## src/rtl/arb_pkg.sv

```systemverilog
`default_nettype none
// ============================================================================
// Module      : arb_pkg
// Description : Shared sizes, state encoding and helpers for the eight-way
//               round-robin arbiter and its rotated priority encoder.
// Revision    : 1.0 - initial release
// ============================================================================
package arb_pkg;

    localparam int N_REQ  = 8;   // number of requesting clients
    localparam int ID_W   = 3;   // width of a client index
    localparam int HOLD_W = 8;   // width of the hold counter (saturates at 255)

    // Arbiter control state, explicitly one bit wide
    typedef enum logic [0:0] {
        IDLE  = 1'b0,
        GRANT = 1'b1
    } arb_state_t;

    // Expand a client index into its one-hot grant vector
    function automatic logic [N_REQ-1:0] id_to_onehot(input logic [ID_W-1:0] id);
        logic [N_REQ-1:0] v;
        v     = '0;
        v[id] = 1'b1;
        return v;
    endfunction

endpackage
`default_nettype wire

```

## src/rtl/rr_priority_encoder.sv

```systemverilog
`default_nettype none
// ============================================================================
// Module      : rr_priority_encoder
// Description : Combinational rotated 8-to-3 priority encoder. Returns the
//               first set request bit scanning ptr, ptr+1, ... wrapping mod 8.
// Revision    : 1.0 - initial release
// ============================================================================
module rr_priority_encoder
    import arb_pkg::*;
(
    input  logic [N_REQ-1:0] req,
    input  logic [ID_W-1:0]  ptr,
    output logic [ID_W-1:0]  id,
    output logic             valid
);

    logic [ID_W-1:0] w_idx;

    // Scan from the farthest offset down to offset 0 so the last hit wins,
    // which leaves the requester closest to ptr as the result without a break.
    always_comb begin
        id    = '0;
        valid = 1'b0;
        w_idx = '0;
        for (int i = N_REQ - 1; i >= 0; i--) begin
            w_idx = ptr + ID_W'(i);
            if (req[w_idx]) begin
                id    = w_idx;
                valid = 1'b1;
            end
        end
    end

endmodule
`default_nettype wire

```

## src/rtl/rr_arbiter_8.sv

```systemverilog
`default_nettype none
// ============================================================================
// Module      : rr_arbiter_8
// Description : Eight-requester round-robin arbiter with registered one-hot
//               and binary grant, owner release, optional hold limit and
//               priority rotation on every release.
// Revision    : 1.0 - initial release
// ============================================================================
module rr_arbiter_8
    import arb_pkg::*;
#(
    parameter int MAX_HOLD = 16
) (
    input  logic             clk,
    input  logic             rst,
    input  logic [N_REQ-1:0] req,
    input  logic             done,
    output logic [N_REQ-1:0] grant,
    output logic [ID_W-1:0]  grant_id,
    output logic             grant_valid,
    output logic             timeout
);

    localparam logic [HOLD_W-1:0] c_max_hold = HOLD_W'(MAX_HOLD);
    localparam logic              c_limit_en = (MAX_HOLD != 0);

    arb_state_t        r_state;
    arb_state_t        w_state_nxt;
    logic [ID_W-1:0]   r_ptr;
    logic [HOLD_W-1:0] r_cnt;
    logic [N_REQ-1:0]  r_grant;
    logic [ID_W-1:0]   r_grant_id;
    logic              r_grant_valid;
    logic              r_timeout;

    logic [ID_W-1:0]   w_ptr_eff;
    logic [ID_W-1:0]   w_pick_id;
    logic              w_pick_valid;
    logic              w_owner_drop;
    logic              w_hold_hit;
    logic              w_release;

    logic [ID_W-1:0]   w_ptr_nxt;
    logic [HOLD_W-1:0] w_cnt_nxt;
    logic [N_REQ-1:0]  w_grant_nxt;
    logic [ID_W-1:0]   w_grant_id_nxt;
    logic              w_grant_valid_nxt;
    logic              w_timeout_nxt;

    // Release conditions for the current owner; the pointer moves past the
    // owner before the next pick so it can re-win only when nobody else asks.
    always_comb begin
        w_owner_drop = ~req[r_grant_id];
        w_hold_hit   = c_limit_en && (r_cnt == c_max_hold);
        w_release    = (r_state == GRANT) && (done || w_owner_drop || w_hold_hit);
        w_ptr_eff    = w_release ? (r_grant_id + ID_W'(1)) : r_ptr;
    end

    rr_priority_encoder u_pick (
        .req   (req),
        .ptr   (w_ptr_eff),
        .id    (w_pick_id),
        .valid (w_pick_valid)
    );

    // State and datapath registers; reset clears everything at the edge
    always_ff @(posedge clk) begin
        if (rst) begin
            r_state       <= IDLE;
            r_ptr         <= '0;
            r_cnt         <= '0;
            r_grant       <= '0;
            r_grant_id    <= '0;
            r_grant_valid <= 1'b0;
            r_timeout     <= 1'b0;
        end else begin
            r_state       <= w_state_nxt;
            r_ptr         <= w_ptr_nxt;
            r_cnt         <= w_cnt_nxt;
            r_grant       <= w_grant_nxt;
            r_grant_id    <= w_grant_id_nxt;
            r_grant_valid <= w_grant_valid_nxt;
            r_timeout     <= w_timeout_nxt;
        end
    end

    // Next-state: stay granted across a release whenever someone is waiting
    always_comb begin
        w_state_nxt = r_state;
        case (r_state)
            IDLE:    if (w_pick_valid) w_state_nxt = GRANT;
            GRANT:   if (w_release && !w_pick_valid) w_state_nxt = IDLE;
            default: w_state_nxt = IDLE;
        endcase
    end

    // Next values of the grant outputs, pointer and hold counter
    always_comb begin
        w_ptr_nxt         = r_ptr;
        w_cnt_nxt         = r_cnt;
        w_grant_nxt       = r_grant;
        w_grant_id_nxt    = r_grant_id;
        w_grant_valid_nxt = r_grant_valid;
        w_timeout_nxt     = 1'b0;
        case (r_state)
            IDLE: begin
                if (w_pick_valid) begin
                    w_grant_nxt       = id_to_onehot(w_pick_id);
                    w_grant_id_nxt    = w_pick_id;
                    w_grant_valid_nxt = 1'b1;
                    w_cnt_nxt         = HOLD_W'(1);
                end
            end
            GRANT: begin
                if (w_release) begin
                    w_ptr_nxt = w_ptr_eff;
                    // Only a pure hold-limit release is reported as a timeout
                    w_timeout_nxt = w_hold_hit && !done && !w_owner_drop;
                    if (w_pick_valid) begin
                        w_grant_nxt    = id_to_onehot(w_pick_id);
                        w_grant_id_nxt = w_pick_id;
                        w_cnt_nxt      = HOLD_W'(1);
                    end else begin
                        // grant_id keeps its last value while idle
                        w_grant_nxt       = '0;
                        w_grant_valid_nxt = 1'b0;
                        w_cnt_nxt         = '0;
                    end
                end else if (r_cnt != '1) begin
                    w_cnt_nxt = r_cnt + HOLD_W'(1);
                end
            end
            default: begin
                w_grant_nxt       = '0;
                w_grant_valid_nxt = 1'b0;
            end
        endcase
    end

    assign grant       = r_grant;
    assign grant_id    = r_grant_id;
    assign grant_valid = r_grant_valid;
    assign timeout     = r_timeout;

endmodule
`default_nettype wire

```

## config.mk

```make
export PLATFORM = ihp-sg13g2
export DESIGN_NAME = rr_arbiter_8
export DESIGN_NICKNAME = d
export VERILOG_FILES = /design/src/rtl/arb_pkg.sv /design/src/rtl/rr_priority_encoder.sv /design/src/rtl/rr_arbiter_8.sv
export SDC_FILE = /design/constraint.sdc
export NUM_CORES = 1
export LEC_CHECK = 0
export ABC_CLOCK_PERIOD_IN_PS = 3100
export BUFFER_PORTS_ARGS = -buffer_cell sg13g2_buf_2
export CORE_MARGIN = 20
export CORE_UTILIZATION = 55
export DETAILED_ROUTE_END_ITERATION = 6
export HOLD_SLACK_MARGIN = 0.02
export PLACE_DENSITY = 0.83
export SLEW_MARGIN = 20
export SYNTH_ARGS = -nofsm -noshare
export SYNTH_HDL_FRONTEND = slang
export SYNTH_SLANG_ARGS = --single-unit
```

## constraint.sdc

```tcl
create_clock -name clk -period 3.1 [get_ports clk]
set_clock_uncertainty 0.1 [all_clocks]
set_input_delay 0.62 -clock clk [delete_from_list [all_inputs] [get_ports clk]]
set_output_delay 0.62 -clock clk [all_outputs]
set_load 0.02 [all_outputs]
```

# After elaboration in Yosys (flattened, before gate mapping)
# Index checks and enable logic that the tools add are counted.
# totals
reg_bits	25
input_bits	11
out_inout_bits	13
elab_cells	106
# op_classes
n_addsub	9
order_cmp	11
n_eq_ne	6
mux	56
bitwise	3
reduce_logical	14
# ops
op	count
2-to-1 mux 8 bit	6
less-than comparator 3 x 4 -> 1 bit (second input constant)	10
2-to-1 mux 3 bit	11
case mux 8 bit (2 select lines)	2
binary-select mux 1 bit (select 3 bit)	9
2-to-1 mux 1 bit	24
adder 3 bit (second input constant)	4
adder 8 x 1 -> 8 bit (second input constant)	1
== test 8 x 5 -> 1 bit (second input constant)	1
inequality test 8 bit (second input constant)	1
adder 3 x 1 -> 3 bit (second input constant)	2
adder 3 x 2 -> 3 bit (second input constant)	2
case mux 3 bit (2 select lines)	1
AND reduction 2 bit	3
logical AND 1 bit	5
inequality test 2 bit (second input constant)	2
case mux 1 bit (2 select lines)	2
demux 1 bit (select 3 bit)	1
greater-or-equal comparator 3 x 1 -> 1 bit (second input constant)	1
inequality test 3 x 1 -> 1 bit (second input constant)	1
NOT 1 bit	3
AND reduction 3 bit	1
OR reduction 3 bit	1
logical NOT 1 bit	2
other kinds (2)	3

# Longest topological paths before layout
# Gate-level depths: netlist (run 1).
# logic_depth
word_depth	25
mapped_depth	16
mapped_depth_nobuf	12

# Modules after synthesis
# A second synthesis (run 1) with hierarchy kept.
# hier_totals
cells_unflattened	281
area_unflattened_um2	4171.2
# by_module_without_submodules
mod	instances	cells_per_inst	area_each_um2	seq_area_each_um2
rr_arbiter_8	1	149	2407.7	1224.7
rr_priority_encoder	1	132	1763.5	0.0

# Worst setup path before layout (run 1)
# No wires, ideal clock.
# synth_timing
path_kind	input-to-reg
start	in req[3]
end	reg r_cnt[5]
setup_time_ns	0.126
arrival_ns	2.689
slack_ns	0.184
stages	13
n_path_buf	1
cell_sequence	buf_2 -> mux2_1 -> o21ai_1 -> nor4_2 -> a21oi_1 -> nor2_2 -> mux4_1 -> mux2_1 -> nor3_1 -> nand3_1 -> o21ai_1 -> o21ai_1 -> a21oi_1
# synth_between
elab_chain_len	20
elab_cells_between_ends	43
cone_classes	add/sub: 7; eq/ne: 2; mux: 29; bitwise: 1; reduce/logical: 4
# synth_rtl
item	line	text
start: declaration	rr_arbiter_8.sv:16	input logic [N_REQ-1:0] req,
binary-select mux 1 bit (select 3 bit)	rr_arbiter_8.sv:53	w_owner_drop = ~req[r_grant_id];
2-to-1 mux 1 bit (not written as such)	rr_arbiter_8.sv:53	
NOT 1 bit	rr_arbiter_8.sv:53	
logical OR 1 bit (2 in a row)	rr_arbiter_8.sv:55	w_release = (r_state == GRANT) && (done || w_owner_drop || w_hold_hit);
logical AND 1 bit	rr_arbiter_8.sv:55	
2-to-1 mux 3 bit	rr_arbiter_8.sv:56	w_ptr_eff = w_release ? (r_grant_id + ID_W'(1)) : r_ptr;
adder 3 bit	rr_priority_encoder.sv:26	w_idx = ptr + ID_W'(i);
binary-select mux 1 bit (select 3 bit)	rr_priority_encoder.sv:27	if (req[w_idx]) begin
2-to-1 mux 1 bit (not written as such)	rr_priority_encoder.sv:27	
2-to-1 mux 1 bit (8 in a row)	rr_priority_encoder.sv:27	
inequality test 2 bit (no source line)	-	
AND reduction 2 bit (no source line)	-	
end signal: assignment	rr_arbiter_8.sv:79	r_cnt <= w_cnt_nxt;
end: declaration	rr_arbiter_8.sv:30	logic [HOLD_W-1:0] r_cnt;
# Several ways; a longest one is shown, not always the timed one. The select of a mux whose other input is x is not followed.
# A chain may end at the register's enable or synchronous reset.

# Worst setup path after layout (run 1)
# layout_timing
start	in req[1]
end	reg r_cnt[6]
# Same word-level chain as after synthesis.

==> results of run 1 <==
## cells in the mapped netlist, drive strengths merged
master / instances / area (um2)
nand3: 11 / 99.79
nand2b: 6 / 54.43
or2: 3 / 27.22
xnor2: 3 / 43.55
a21o: 11 / 139.7
a21oi: 29 / 279.4
nor2b: 3 / 27.22
nand4: 8 / 87.09
and4: 4 / 58.06
nand2: 30 / 217.7
inv: 22 / 119.8
tiehi: 1 / 7.258
buf: 19 / 174.2
or3: 2 / 25.40
mux2: 15 / 272.2
nor2: 33 / 243.1
a22oi: 16 / 173.6
and3: 4 / 50.80
or4: 3 / 43.55
mux4: 7 / 266.7
a221oi: 13 / 188.7
o21ai: 34 / 308.4
nor3: 16 / 166.9
nand3b: 5 / 63.50
and2: 8 / 72.58
dfrbpq: 25 / 1225
nor4: 8 / 119.8
## cell families (layout without fill, tap and decap cells)
family | Yosys count | count (layout) | synth area share, %
other cells | 1 | 25 | 0.1593
simple gates | 144 | 144 | 29.79
xor+xnor | 3 | 3 | 0.9559
mux | 22 | 22 | 11.83
buf+inv | 41 | 98 | 6.452
compound gates | 103 | 103 | 23.92
flops | 25 | 25 | 26.89
## worst paths after layout
check	from	end	slack, ns	cells past startpoint
max	req[1]	r_cnt[6]	0.18	15
min	grant[0]	grant[0]	0.18	2
max reg2reg	grant_id[1]	r_cnt[6]	0.34	14
min reg2reg	grant[0]	grant[0]	0.18	2
## power breakdown
group,switching (mW),internal (mW)
Clock,0.0687,0.0625
Combinational,0.702,0.527
Sequential,0.0382,0.537
Total,0.809,1.13
## stage by stage
stage,worst slack [ns],std cells
after global routing,0.003135,420
after detailed placement,-0.009652,412
after global placement,0.05810,412
after floorplan,0.1843,363
final,0.1838,420
after CTS,0.1955,420
## sequential cells by signal, summed over array words and instances, names as in the netlist
register / count
r_cnt: 8
r_ptr: 3
grant_valid: 1
grant: 8
timeout: 1
r_state: 1
grant_id: 3
## metal layers
| metal | GRT usage, % | share of wire (%) | up-vias |
|---|---|---|---|
| Metal1 | - | - | 1419 |
| Metal2 | 19.75 | 45 | 1309 |
| Metal3 | 12.69 | 45 | 213 |
| Metal4 | 0.3542 | 10 | 8 |
| Metal5 | 0 | 0.48 | - |
## worst min-delay path, stage by stage (launching register included)
cell,delay (ns)
dfrbpq_1,0.18
nand2_1,0.03
o21ai_1,0.04
## area by class of cell
cell class | count | area share [%]
Clock buffer | 5 | 1.397
Timing Repair Buffer | 68 | 10.54
Clock inverter | 3 | 0.3142
Inverter | 22 | 2.304
Multi-Input combinational cell | 272 | 58.38
Tie cell | 25 | 3.492
Sequential cell | 25 | 23.57
## timing repair
action | CTS | global route
gates resized for setup | 0 | 1
setup buffers | 0 | 0
setup endpoints to repair | 0 | 2
==> reports/results.txt, run 1 <==
Area growth syn-to-layout: 14.06%
max incr delay on CP: 0.23 ns
Post-Syn Area per Cell: 13.44 um2
GRT Resource Usage Total: 7.967%
Worst setup EP type: flop
CTS tree: built
total power: 1.936 mW
crit-path cells: buf_2 > mux2_1 > nor3_2 > nor4_2 > a221oi_1 > buf_4 > buf_2 > buf_1 > nand3b_1 > nand4_1 > nor3_2 > nand3_1 > o21ai_1 > o21ai_1 > a21oi_1
Final setup viols: 0
CTS root buffer: buf_4
n_diodes: 0
first-pass GRT wire length: 16270 um
CP max FO: 8
Reg clk slew, reported paths: 0.04 ns
crit path buf inv count: 4
Ports: 24
WP data arrival: 2.88 ns
NumNets Final: 430
Placement Rows: 23
Fmax: 342.9 MHz
core footprint: 0.007887 mm2
Post-Route WL: 10270 um
clock tree buffer depth: 2
Pins Over Slew Limit: 0
Initial Util: 57.76%
Metal2 Wirelength: 4576 um
status: finished, final reports clean
synthesized flop and latch total: 25
H-tree levels: 2
gr ovfl total: 0
P_leak: 189.1 nW
crit path launch type: input pin
RSZ-0062 raised after global routing: no
ANT nets after route: 0
Final min period: 2.916 ns
Syn Inst Count: 339
pin count of the biggest net entering global routing: 9
CTS Sinks: 25
Die Ht: 131.0 um
minimum hold slack: 0.1841 ns
Port Buffers: 23
Synth warnings: 1
Metal3 Wirelength: 4612 um
wire length on Metal4: 1032 um
share of post-route cells with drive strength above 1: 10.24%
CTS buffer count: 5
worst hold path type: flop to flop
register area share after synthesis: 26.89%
Design Area, Final: 0.005196 mm2
DIE AREA: 0.01716 mm2
final core occ: 65.88%
slew margin rel.: 85.58%
Die Wd: 131.0 um
final hold vios: 0
antenna violations before repair: 0
via count: 2949
post-DR wirelength/cell: 24.45 um
Well Taps: 0
area of the mapped netlist: 0.004556 mm2
dpl cell area: 0.005104 mm2
Worst-Margin Slew: 0.3616 ns
Cell Pwr Density: 372.5 mW/mm2
Distinct cells, synth: 34
footprint of the multi-input gates: 0.003034 mm2
most common cell after layout, fill and taps aside: buf_1
first-pass detailed-route iteration total: 5
most frequent cells in the layout: buf_1 (41), o21ai_1 (34), nor2_1 (32)
gpl congestion: 0.4802
fin crit share: 94.07%
initial DRC count: 307
# fillers: 422
Critical Path RT: 3.06 ns
number of global-route vias before repair: 2687
Clock Latency Late Sink: 0.19 ns
# DRC: 0
DR vias/cell: 7.021
Crit Path Category: input pin to flop
hold_buf cts: 0
# Max-Cap Violations: 0
Register Area: 0.001225 mm2
cell family with most CP delay: simple AND/OR/NAND/NOR gates
critical path's slowest cell: nand4_1
worst vdd ir: 7189 uV
Setup TNS: 0 ns
max-fanout violation count: 0
hpwl dp: 8390 um
(Power assumes the default switching activity.)
==> run 2: changes to the inputs <==
--- a/config.mk
+++ b/config.mk
@@ -15,4 +15,5 @@
 export SLEW_MARGIN = 20
 export SYNTH_ARGS = -nofsm -noshare
 export SYNTH_HDL_FRONTEND = slang
+export SYNTH_HIERARCHICAL = 1
 export SYNTH_SLANG_ARGS = --single-unit
==> reports/results.txt, run 2 <==
top cells by count, synth: nor2_1 (30), o21ai_1 (28), dfrbpq_1 (25), nand2_1 (25), a21oi_1 (19)
Initial Util: 57.73%
ranking of synthesized cells by area: dfrbpq_1 (29%), mux2_1 (7.4%), mux4_1 (7.3%), o21ai_1 (6.1%), nor2_1 (5.2%)
Metal3 Wirelength: 3615 um
critical path depth: 16
gpl congestion: 0.5181
# Max-Cap Violations: 0
worst vdd ir: 3970 uV
Worst-Margin Slew: 0.3161 ns
Cell Pwr Density: 378.4 mW/mm2
clock tree buffer depth: 2
hpwl dp: 6677 um
number of global-route vias before repair: 2249
cell family with most CP delay: simple AND/OR/NAND/NOR gates
CTS tree: built
CTS root buffer: buf_4
Die Wd: 127.1 um
first-pass detailed-route iteration total: 4
pin count of the biggest net entering global routing: 9
post-DR wirelength/cell: 23.13 um
Worst setup EP type: flop
status: finished, final reports clean
Final setup viols: 0
max incr delay on CP: 0.30 ns
Die Ht: 127.1 um
Critical Path RT: 3.07 ns
largest area contributor in the netlist: dfrbpq_1
Reg clk slew, reported paths: 0.05 ns
final hold vios: 0
worst hold path type: flop to flop
n_diodes: 0
DR vias/cell: 6.334
top-count cell post-synth: nor2_1
critical path's slowest cell: nand4_1
Final min period: 2.984 ns
core footprint: 0.007225 mm2
fin crit share: 96.27%
Min-Delay Path Depth: 2
dpl cell area: 0.004619 mm2
gr ovfl total: 0
Top FF cell, synth: dfrbpq_1
Design Area, Final: 0.004737 mm2
wire length on Metal4: 379 um
Syn Inst Count: 281
most common cell after layout, fill and taps aside: buf_1
synthesized flop and latch total: 25
Synth warnings: 4
Crit Path Category: input pin to flop
DIE AREA: 0.01615 mm2
crit path buf inv count: 3
WP data arrival: 2.95 ns
Post-Syn Area per Cell: 14.84 um2
Pins Over Slew Limit: 0
GRT Resource Usage Total: 7.043%
crit path launch type: input pin
antenna violations before repair: 0
Area growth syn-to-layout: 13.57%
CP max FO: 8
first-pass GRT wire length: 13280 um
slew margin rel.: 87.39%
crit-path most repeated cell: o21ai_1
initial DRC count: 153
Metal2 Wirelength: 4376 um
Clock Latency Late Sink: 0.19 ns
Placement Rows: 22
crit-path cells: buf_2 > nand2_1 > and4_1 > or3_1 > o21ai_1 > buf_1 > mux2_2 > buf_8 > mux4_1 > nor4_1 > nor4_2 > nor4_2 > o21ai_1 > nand4_1 > or3_1 > o21ai_1
Post-Route WL: 8372 um
final core occ: 65.57%
Fmax: 335.1 MHz
share of post-route cells with drive strength above 1: 14.64%
most frequent cells in the layout: buf_1 (35), nor2_1 (30), o21ai_1 (28)
max-fanout violation count: 0
Ports: 24
Well Taps: 0
CTS Sinks: 25
ANT nets after route: 0
Yosys top cell area share: 29.36%
# DRC: 0
NumNets Final: 372
P_leak: 176.5 nW
hold_buf cts: 0
via count: 2293
CTS buffer count: 5
R2R cell count: 16
Port Buffers: 23
area of the mapped netlist: 0.004171 mm2
register area share after synthesis: 29.36%
H-tree levels: 2
Distinct cells, synth: 37
-- run 2: per-layer routing --
layer | GRT usage, % | share of wire (%)
Metal2 | 18.21 | 52
Metal5 | 0 | 0
Metal3 | 10.79 | 43
Metal4 | 0.1183 | 4.5
-- run 2: kinds of logic after synthesis --
family | Yosys count | share of synthesized area (%)
AOI/OAI and AO/OA | 59 | 13.74
xor gates and xnor gates | 5 | 1.740
buffers and inverters | 29 | 7.960
DFF | 25 | 29.36
muxes | 30 | 17.10
other | 1 | 0.1740
and+or+nand+nor | 132 | 29.93
-- run 2: through the flow --
| stage | hold WS [ns] | std cells | power (mW) | TNS, ns | setup slack (ns) |
|---|---|---|---|---|---|
| finish | 0.1904 | 362 | 1.793 | 0 | 0.1156 |
| global route | 0.2131 | 362 | 1.899 | -0.07012 | -0.02435 |
| CTS | 0.1920 | 359 | 1.751 | 0 | 0.1372 |
| detailed placement | 0.1772 | 351 | 1.612 | -0.2867 | -0.06055 |
| global placement | 0.1757 | 351 | 1.593 | 0 | 0.01669 |
| floorplan | 0.1720 | 305 | 1.414 | 0 | 0.05916 |
-- run 2: area by class of cell --
type	instances	area [um2]
tie	25	181.4
clock buffer	5	72.58
multi-input combinational	226	2607
fill	380	2488
inverter	13	74.39
sequential	25	1225
timing repair buffer	65	560.7
clock inverter	3	16.33
-- run 2: path summary, 6_finish.rpt --
path,startpoint,endpoint,slack (ns)
min,grant[2],grant[2],0.19
max reg2reg,grant_id[0],grant[4],0.26
max,req[7],grant[4],0.12
min reg2reg,grant[2],grant[2],0.19
-- run 2: report_power, final --
| part | total (mW) | internal (mW) | switching, mW |
|---|---|---|---|
| combinational | 1.11 | 0.520 | 0.591 |
| sequential | 0.544 | 0.518 | 0.0258 |
| clock | 0.137 | 0.0627 | 0.0747 |
| total | 1.79 | 1.10 | 0.691 |
-- run 2: timing repair --
item / in CTS / in global routing
gates resized for setup: 0 / 3
setup endpoints to repair: 0 / 9
setup buffers: 0 / 3
-- run 2: worst register-to-register path, delay by kind of cell, from the launching register on --
kind                   cells  stage delay, ns
and+or+nand+nor            7            1.11
muxes                      2            0.51
AOI/OAI and AO/OA          3            0.29
DFF                        1            0.25
buffers and inverters      4            0.47
